===== src/rtl/instr_prefetch_queue.sv =====
// Instruction prefetch queue: a small circular FIFO of instruction words whose
// head entry is split into opcode and immediate fields for the decode stage.
module instr_prefetch_queue #(
  parameter int IW    = 8,
  parameter int OPW   = 4,
  parameter int DEPTH = 4
) (
  input  logic                       clk,
  input  logic                       reset,
  input  logic                       LoadIR,
  input  logic [IW-1:0]              instruction,
  input  logic                       Advance,
  input  logic                       Flush,
  output logic [OPW-1:0]             Opcode,
  output logic [IW-OPW-1:0]          Immediate_data,
  output logic                       IRValid,
  output logic                       Full,
  output logic [$clog2(DEPTH):0]     Count,
  output logic                       Overflow
);

  localparam int AW = $clog2(DEPTH);
  localparam int CW = AW + 1;

  logic [IW-1:0] mem [DEPTH];
  logic [AW-1:0] head;
  logic [AW-1:0] tail;
  logic [CW-1:0] count;
  logic          overflow;
  logic          push_ok;
  logic          pop_ok;
  logic [IW-1:0] head_word;

  assign IRValid = (count != '0);
  assign Full    = (count == CW'(DEPTH));

  // A full queue may still take a push when the head retires in the same cycle.
  assign push_ok = LoadIR && (!Full || Advance);
  assign pop_ok  = Advance && IRValid;

  always_ff @(posedge clk or negedge reset) begin
    if (!reset) begin
      head     <= '0;
      tail     <= '0;
      count    <= '0;
      overflow <= 1'b0;
    end else if (Flush) begin
      head     <= '0;
      tail     <= '0;
      count    <= '0;
      overflow <= 1'b0;
    end else begin
      if (push_ok) tail <= tail + 1'b1;
      if (pop_ok)  head <= head + 1'b1;
      case ({push_ok, pop_ok})
        2'b10:   count <= count + 1'b1;
        2'b01:   count <= count - 1'b1;
        default: count <= count;
      endcase
      if (LoadIR && !push_ok) overflow <= 1'b1;
    end
  end

  // Storage needs no reset; unused entries are masked off at the outputs.
  always_ff @(posedge clk) begin
    if (!Flush && push_ok) mem[tail] <= instruction;
  end

  assign head_word      = mem[head];
  assign Opcode         = IRValid ? head_word[IW-1:IW-OPW] : '0;
  assign Immediate_data = IRValid ? head_word[IW-OPW-1:0] : '0;
  assign Count          = count;
  assign Overflow       = overflow;

endmodule


===== config.mk =====
export PLATFORM = asap7
export DESIGN_NAME = instr_prefetch_queue
export DESIGN_NICKNAME = d
export VERILOG_FILES = /design/src/rtl/instr_prefetch_queue.sv
export SDC_FILE = /design/constraint.sdc
export NUM_CORES = 1
export LEC_CHECK = 0
export BUFFER_PORTS_ARGS = -buffer_cell BUFx2_ASAP7_75t_R
export CAP_MARGIN = 10
export CORE_AREA = 1.2 1.2 8.8 12
export CORNER = WC
export CTS_BUF_LIST = BUFx4_ASAP7_75t_R BUFx8_ASAP7_75t_R BUFx16f_ASAP7_75t_R
export DETAILED_ROUTE_END_ITERATION = 12
export DIE_AREA = 0 0 10 13.2
export GPL_ROUTABILITY_DRIVEN = 0
export GPL_TIMING_DRIVEN = 1
export PLACE_DENSITY = 0.7
export SYNTH_ARGS = -nofsm -noshare
export SYNTH_HDL_FRONTEND = slang
export SYNTH_SLANG_ARGS = --single-unit

===== constraint.sdc =====
# times in ps, capacitances in fF
create_clock -name clk -period 930 [get_ports clk]
set_input_delay 186 -clock clk [delete_from_list [all_inputs] [get_ports clk]]
set_output_delay 186 -clock clk [all_outputs]
set_load 10 [all_outputs]

==> impl_metrics.env, run 1 <==
export IMPL_seq_area_um2=12.36
export IMPL_critPathMaxStageDelay_ps=127
export IMPL_path_common_cell="BUFx2"
export IMPL_yosys_area_top_type="DFFHQNx1"
export IMPL_vias=2187
export IMPL_track_usage_pct=5.521
export IMPL_areaGrowthSynthToFinish_pct=11.38
export IMPL_postRouteAntennaNets=0
export IMPL_netlist_instances=250
export IMPL_synth_top_cells_by_count="INVx1 (42), DFFHQNx1 (32), NAND2x1 (20)"
export IMPL_first_pass_iters=4
export IMPL_path_class="flop to primary output"
export IMPL_whs_ps=97.61
export IMPL_vdd_drop_max_mv=1.039
export IMPL_clock_sinks=40
export IMPL_cts_resized=0
export IMPL_start_kind="flop"
export IMPL_slew_headroom_pct=29.70
export IMPL_synth_top_cell_area_share_pct=30.10
export IMPL_p_comb_share_pct=29.6
export IMPL_totalWireLength_um=604
export IMPL_yosysMostFrequentCell="INVx1"
export IMPL_grt_pass1_vias=1958
export IMPL_setup_violations=0
export IMPL_start_util_pct=39.22
export IMPL_rsz0062_at_grt="no"
export IMPL_drive_gt1_share_pct=34.67
export IMPL_hp_start="mem[2][2]$_DFFE_PP_"
export IMPL_syn_area_um2=31.00
export IMPL_hold_class="flop to flop"
export IMPL_netSwitchingFraction_pct=30.57
export IMPL_ys_flop_type="DFFHQNx1"
export IMPL_status="complete, no violations"
export IMPL_clockPowerShare_pct=19.3
export IMPL_viasPerCell=6.213
export IMPL_total_power_mw=0.1138
export IMPL_finalClockSkew_ps=4.514
export IMPL_root_buffer="BUFx4"
export IMPL_route_detailed_drc=0
export IMPL_p_sw_mw=0.03479
export IMPL_cp_startpoint="head[1]$_DFFE_PN0P_"
export IMPL_crit_end="Opcode[2]"
export IMPL_finalSetupTns_ps=0
export IMPL_post_cts_setup_buffers=0
export IMPL_synth_avg_cell_area_um2=0.1240
export IMPL_io_buffer_count=26
export IMPL_worstMarginPinSlew_ps=225.0
export IMPL_core_um2=79.04
export IMPL_layout_worst_path_cycle_share_pct=73.96
export IMPL_h_tree_depth=2
export IMPL_drt_initial_drc_count=83
export IMPL_antenna_cells=0
export IMPL_globalRouteOverflowTotal=0
export IMPL_synth_distinct_cells=28
export IMPL_max_cap_violations=0
export IMPL_ys_seq_area_share_pct=39.89
export IMPL_insertion_delay_ps=80
export IMPL_cts_clk_slew_worst_paths_ps=35
export IMPL_ys_warn_count=1
export IMPL_worstReg2RegEnd="mem[0][3]$_DFFE_PP_"
export IMPL_nFillCells=451
export IMPL_grt_first_pass_wirelength_um=943
export IMPL_die_height_um=13.20
export IMPL_multiInputGateArea_um2=14.92
export IMPL_worst_r2r_cell_count=3
export IMPL_num_io_pins=27
export IMPL_clk_path_buf_depth=2
export IMPL_synth_seq_cells=40
export IMPL_synth_area_leaders="DFFHQNx1 (30%), DFFASRHQNx1 (9.8%), OA211x2 (6.8%)"
export IMPL_crit_slowest_cell="DFFASRHQNx1"
export IMPL_p_int_mw=0.07864
export IMPL_leakage_nw=383.3
export IMPL_synth_async_sr_flop_share_pct=20.00
export IMPL_endpoint_kind="primary output"
export IMPL_worstPathCellList="BUFx2 -> NAND2x1 -> OA211x2 -> OA21x2 -> BUFx2"
export IMPL_cp_arrival_ps=502
export IMPL_cp_max_fo=27
export IMPL_cts_tree="done"
export IMPL_wl_per_cell_um=1.716
export IMPL_fin_nets=287
export IMPL_critPathRequiredTime_ps=744
export IMPL_die_x_um=10
export IMPL_rows=39
export IMPL_r2r_start="tail[1]$_DFFE_PN0P_"
export IMPL_numCtsBuffers=5
export IMPL_hold_viol_final=0
export IMPL_grt_max_degree=28
export IMPL_die_area_um2=132.0
export IMPL_min_period_ps=687.9
export IMPL_holdBufCountCts=0
export IMPL_r2r_setup_slack_ps=466
export IMPL_dp_hpwl_um=414.2
export IMPL_p_per_area_nw_per_um2=3296
export IMPL_max_freq_mhz=1454
export IMPL_seqPwrFrac_pct=51.1
export IMPL_slew_violations=0
layout make-up:
cell class / count / area share [%]
Tie cell: 8 / 1.014
Multi-Input combinational cell: 148 / 43.20
Sequential cell: 40 / 35.81
Tap cell: 78 / 6.588
Clock inverter: 1 / 0.2111
Inverter: 43 / 5.490
Timing Repair Buffer: 28 / 5.912
Clock buffer: 6 / 1.774
worst max-delay path: cells and delay by family, from the launching register on:
| family | cells | cell delay [ps] |
|---|---|---|
| AOI/OAI and AO/OA | 2 | 97 |
| buffers and inverters | 2 | 168 |
| DFF | 1 | 127 |
| and+or+nand+nor | 1 | 25 |
stage by stage:
step                setup slack, ps  cell area (um^2)  std cells  utilization, %
floorplan                     423.5             31.30        257               -
global route                  223.5             34.53        352           43.68
finish                        242.1             34.53        352           43.68
CTS                           241.8             34.53        352           43.68
global placement              339.8             33.84        345           42.82
detailed placement            333.6             33.84        345           42.82
power groups by stage:
stage	sequential (mW)	combinational (mW)	clock, mW
4_1_cts	0.0583	0.0337	0.0221
3_5_place_dp	0.0597	0.0335	0
2_1_floorplan	0.0586	0.0306	0
6_report	0.0582	0.0337	0.0219
3_3_place_gp	0.0597	0.0334	0
5_1_grt	0.0587	0.0353	0.0232
placed cells by master, fill, tap and decap left out, types with 6 or more instances in the layout:
| master | Yosys | routed |
|---|---|---|
| DFFHQNx1 | 32 | 32 |
| AO21x1 | 16 | 16 |
| AND3x1 | 13 | 13 |
| OR4x1 | 9 | 9 |
| OR3x1 | 7 | 7 |
| NAND2x1 | 20 | 20 |
| BUFx2 | 10 | 28 |
| INVx1 | 42 | 42 |
| AO21x2 | 10 | 10 |
| OA211x2 | 18 | 18 |
| BUFx4 | 0 | 6 |
| OA21x2 | 19 | 19 |
| DFFASRHQNx1 | 8 | 8 |
| TIEHIx1 | 1 | 8 |
| AND4x1 | 17 | 17 |
how the worst min path moves through the flow:
| stage | cells after the start | endpoint | slack [ps] |
|---|---|---|---|
| finish | 2 | mem[2][2]$_DFFE_PP_ | 98 |
| global route | 1 | Overflow$_DFFE_PN0P_ | 98 |
| CTS | 2 | mem[2][0]$_DFFE_PP_ | 98 |
| detailed placement | 2 | mem[2][0]$_DFFE_PP_ | 97 |
| global placement | 2 | mem[2][1]$_DFFE_PP_ | 97 |
| floorplan | 2 | mem[2][2]$_DFFE_PP_ | 94 |
routing by layer:
layer / global-route usage [%] / up-vias / wire length, um
M5: 1.328 / 0 / 10
M3: 10.94 / 114 / 297
M2: 12.76 / 1169 / 248
M7: 0 / - / 0
M4: 1.793 / 14 / 48
M6: 0 / 0 / 0
M1: - / 890 / -
logic make-up after synthesis:
family / share of synthesized area (%)
AND/OR/NAND/NOR: 23.75
flip-flops: 39.89
AO/OA/AOI/OAI: 22.81
other: 0.1411
buffers and inverters: 11.85
XOR/XNOR: 1.552
flip-flops by register name (all words and copies together), names as in the netlist:
| name | flops |
|---|---|
| Overflow | 1 |
| tail | 2 |
| Count | 3 |
| head | 2 |
| mem | 32 |
No activity file was read; power rests on OpenSTA's default activity.
==> run 2, diff against run 1 <==
clock period = 690 ps   (was 930 ps; I/O delays follow)
==> impl_metrics.env, run 2 (synthesis results as in run 1) <==
export IMPL_seq_area_um2=12.36
export IMPL_core_um2=79.04
export IMPL_holdBufCountCts=0
export IMPL_nFillCells=406
export IMPL_slew_violations=0
export IMPL_min_period_ps=612.9
export IMPL_h_tree_depth=2
export IMPL_first_pass_iters=4
export IMPL_cp_startpoint="head[1]$_DFFE_PN0P_"
export IMPL_layout_common_cells="INVx1 (42), DFFHQNx1 (32), BUFx2 (29), NAND2x1 (20), OA21x2 (19)"
export IMPL_dp_hpwl_um=424.4
export IMPL_finalClockSkew_ps=4.082
export IMPL_cts_clk_slew_worst_paths_ps=34
export IMPL_hold_viol_final=0
export IMPL_vdd_drop_max_mv=1.279
export IMPL_setup_violations=0
export IMPL_clk_path_buf_depth=2
export IMPL_wl_per_cell_um=1.737
export IMPL_fin_util_pct=44.09
export IMPL_status="complete, no violations"
export IMPL_multiInputGateArea_um2=14.92
export IMPL_max_freq_mhz=1631
export IMPL_clock_sinks=40
export IMPL_cts_resized=0
export IMPL_cp_arrival_ps=475
export IMPL_insertion_delay_ps=80
export IMPL_start_kind="flop"
export IMPL_final_common_cell="INVx1"
export IMPL_finalSetupTns_ps=0
export IMPL_hold_class="primary input to async pin"
export IMPL_grt_pass1_vias=2131
export IMPL_rows=39
export IMPL_largest_reg_flops=32
export IMPL_r2r_start="Count[2]$_DFFE_PN0P_"
export IMPL_cts_tree="done"
export IMPL_worstMarginPinSlew_ps=201.2
export IMPL_numCtsBuffers=5
export IMPL_antenna_cells=0
export IMPL_postRouteAntennaNets=0
export IMPL_largest_register="mem"
export IMPL_cp_max_fo=32
export IMPL_io_buffer_count=26
export IMPL_layout_worst_path_cycle_share_pct=88.83
export IMPL_drive_gt1_share_pct=35.14
export IMPL_die_x_um=10
export IMPL_start_util_pct=39.22
export IMPL_num_io_pins=27
export IMPL_rsz0062_at_grt="no"
export IMPL_fin_nets=288
export IMPL_slew_headroom_pct=37.11
export IMPL_viasPerCell=6.319
export IMPL_drt_initial_drc_count=39
export IMPL_die_area_um2=132.0
export IMPL_p_per_area_nw_per_um2=4585
export IMPL_die_height_um=13.20
export IMPL_root_buffer="BUFx4"
export IMPL_leakage_nw=389.6
export IMPL_critPathRequiredTime_ps=552
export IMPL_max_cap_violations=0
export IMPL_grt_first_pass_wirelength_mm=1.012
export IMPL_path_class="flop to primary output"
export IMPL_track_usage_pct=5.848
export IMPL_areaGrowthSynthToFinish_pct=12.42
export IMPL_grt_max_degree=33
export IMPL_post_cts_setup_buffers=0
export IMPL_totalWireLength_um=615
export IMPL_route_detailed_drc=0
export IMPL_vias=2237
export IMPL_endpoint_kind="primary output"
export IMPL_globalRouteOverflowTotal=0
run 2: worst max-delay path: stages, from the launching register on:
cell	delay, ps
DFFASRHQNx1	95
BUFx2	115
NAND2x1	27
OA211x2	61
OA21x2	37
BUFx2	54
run 2: per-stage QoR:
stage | setup WS [ps] | cells | total power [mW] | instance area, um^2 | hold slack [ps]
floorplan | 231.5 | 257 | 0.1201 | 31.30 | 94.21
global placement | 177.9 | 346 | 0.1253 | 33.91 | 96.66
detailed placement | 170.3 | 346 | 0.1257 | 33.91 | 97.63
CTS | 76.29 | 354 | 0.1603 | 34.85 | 50.63
global route | 59.77 | 354 | 0.1654 | 34.85 | 48.45
finish | 77.06 | 354 | 0.1598 | 34.85 | 51.30
run 2: worst paths after layout:
path,end,slack (ps),depth (start not counted)
hold / removal,Overflow$_DFFE_PN0P_,51,1
hold reg to reg,mem[2][2]$_DFFE_PP_,98,2
setup / recovery,Immediate_data[3],77,5
max in group asynchronous,Count[0]$_DFFE_PN0P_,617,1
min in group clk,Count[1]$_DFFE_PN0P_,85,2
setup reg to reg,mem[3][5]$_DFFE_PP_,253,4
run 2: layout make-up:
| type | count | share of cell area (%) |
|---|---|---|
| tap | 78 | 6.527 |
| sequential | 40 | 35.48 |
| clock inverter | 1 | 0.2092 |
| tie | 8 | 1.004 |
| inverter | 43 | 5.439 |
| timing repair buffer | 29 | 6.067 |
| clock buffer | 7 | 2.469 |
| multi-input combinational | 148 | 42.80 |
run 2: routing by layer:
metal / share of wire, % / wire length (um) / GRT usage [%]
M4: 8.3 / 51 / 1.855
M2: 40 / 246 / 13.29
M3: 50 / 306 / 11.80
M7: 0 / 0 / 0
M6: 0 / 0 / 0
M5: 1.8 / 11 / 1.389
run 2: where the power goes:
group / switching (mW) / internal (mW) / total (mW)
clock network: 0.0175 / 0.0183 / 0.0358
registers: 0.00628 / 0.0715 / 0.0779
logic: 0.0240 / 0.0217 / 0.0460
==> run 3, diff against run 2 <==
CORE_AREA = 1 1 8.6 11.8   (was 1.2 1.2 8.8 12)
DIE_AREA = 0 0 9.6 12.8   (was 0 0 10 13.2)
==> impl_metrics.env, run 3 (synthesis results as in run 1) <==
export IMPL_track_usage_pct=6.344
export IMPL_grt_pass1_vias=2052
export IMPL_hold_class="primary input to async pin"
export IMPL_p_comb_share_pct=28.4
export IMPL_endpoint_kind="primary output"
export IMPL_totalWireLength_um=612
export IMPL_max_freq_mhz=1673
export IMPL_setup_violations=0
export IMPL_core_um2=79.61
export IMPL_root_buffer="BUFx4"
export IMPL_vdd_drop_max_mv=0.9418
export IMPL_grt_first_pass_wirelength_um=979
export IMPL_cp_startpoint="head[1]$_DFFE_PN0P_"
export IMPL_post_place_ws_ps=190.4
export IMPL_post_cts_setup_buffers=0
export IMPL_dp_hpwl_um=452.1
export IMPL_final_common_cell="INVx1"
export IMPL_num_io_pins=27
export IMPL_clockPowerShare_pct=22.9
export IMPL_die_area_um2=122.9
export IMPL_route_detailed_drc=0
export IMPL_viasPerCell=6.170
export IMPL_cp_max_fo=30
export IMPL_p_per_area_nw_per_um2=4632
export IMPL_status="complete, no violations"
export IMPL_grt_max_degree=31
export IMPL_fin_nets=287
export IMPL_finalSetupTns_ps=0
export IMPL_r2r_start="tail[1]$_DFFE_PN0P_"
export IMPL_die_x_um=9.600
export IMPL_first_pass_iters=3
export IMPL_largest_register="mem"
export IMPL_cts_resized=0
export IMPL_netSwitchingFraction_pct=30.42
export IMPL_start_kind="flop"
export IMPL_drt_initial_drc_count=37
export IMPL_postRouteAntennaNets=0
export IMPL_cts_tree="done"
export IMPL_numCtsBuffers=5
export IMPL_layout_common_cells="INVx1 (42), DFFHQNx1 (32), BUFx2 (27), NAND2x1 (20), OA21x2 (19)"
export IMPL_start_util_pct=38.94
export IMPL_p_int_mw=0.1118
export IMPL_cts_clk_slew_worst_paths_ps=39
export IMPL_worstMarginPinSlew_ps=222.1
export IMPL_leakage_nw=390.2
export IMPL_fin_ws_ps=92.40
export IMPL_path_class="flop to primary output"
export IMPL_finalClockSkew_ps=4.187
export IMPL_clock_sinks=40
export IMPL_slew_violations=0
export IMPL_cp_arrival_ps=460
export IMPL_vias=2178
export IMPL_io_buffer_count=26
export IMPL_min_period_ps=597.6
export IMPL_layout_worst_path_cycle_share_pct=86.61
export IMPL_critPathRequiredTime_ps=552
export IMPL_insertion_delay_ps=80
export IMPL_die_height_um=12.80
export IMPL_h_tree_depth=2
export IMPL_slew_headroom_pct=30.60
export IMPL_max_cap_violations=0
export IMPL_wl_per_cell_um=1.734
export IMPL_clk_path_buf_depth=2
export IMPL_seqPwrFrac_pct=48.7
export IMPL_globalRouteOverflowTotal=0
export IMPL_p_sw_mw=0.04907
export IMPL_largest_reg_flops=32
export IMPL_hold_viol_final=0
export IMPL_antenna_cells=0
export IMPL_rows=39
export IMPL_rsz0062_at_grt="no"
export IMPL_holdBufCountCts=0
export IMPL_drive_gt1_share_pct=34.91
export IMPL_areaGrowthSynthToFinish_pct=12.32
-- run 3: changes by cell type in the layout (fill, tap and decap cells not counted), sizes merged --
| cell | before | now |
|---|---|---|
| BUF | 36 | 34 |
| INV | 44 | 45 |
-- run 3: worst paths after layout --
path                                         to  slack (ps)  depth (start not counted)
setup / recovery                      Opcode[1]          92                          5
hold reg to reg             mem[2][2]$_DFFE_PP_          97                          2
min in group clk           Count[1]$_DFFE_PN0P_          86                          2
max in group asynchronous   tail[0]$_DFFE_PN0P_         615                          1
hold / removal              head[1]$_DFFE_PN0P_          51                          1
setup reg to reg            mem[0][7]$_DFFE_PP_         244                          3
-- run 3: per-layer routing --
metal  vias up  share of wire, %  wire length [um]  GRT usage [%]
M7           -                 0                 0              0
M4          14               8.0                49          1.950
M5           0               2.5                15          1.975
M3          99                50               308          13.12
M2        1174                39               239          13.83
M6           0                 0                 0              0
M1         891                 -                 -              -
-- run 3: power by group through the flow --
stage | clock network (mW) | logic, mW | registers, mW
floorplan | 0 | 0.0412 | 0.0789
global placement | 0 | 0.0454 | 0.0807
detailed placement | 0 | 0.0455 | 0.0807
CTS | 0.0374 | 0.0459 | 0.0786
global route | 0.0390 | 0.0482 | 0.0793
finish | 0.0369 | 0.0458 | 0.0785
-- run 3: cell type report --
class	instances	area [um^2]
flip-flops and latches	40	12.36
repair buffers	28	2.056
multi-input cells	148	14.92
fillers	421	44.79
clock inverters	2	0.1312
inverters	43	1.895
tie cells	8	0.3499
clock buffers	6	0.8311
well taps	78	2.274
-- run 3: per-stage QoR --
| stage | utilization (%) | hold slack, ps | instance area, um^2 | total power [mW] | instances |
|---|---|---|---|---|---|
| detailed placement | 42.53 | 97.35 | 33.85 | 0.1262 | 345 |
| CTS | 43.74 | 49.46 | 34.82 | 0.1619 | 353 |
| global placement | 42.53 | 98.36 | 33.85 | 0.1260 | 345 |
| finish | 43.74 | 51.28 | 34.82 | 0.1613 | 353 |
| global route | 43.74 | 48.31 | 34.82 | 0.1665 | 353 |
| floorplan | - | 94.21 | 31.30 | 0.1201 | 257 |
-- run 3: critical path, cell delays in order (launching register included) --
cell and delay, ps:
DFFASRHQNx1 110, BUFx3 88, NAND2x1 23, OA211x2 58, OA21x2 38, BUFx2 54
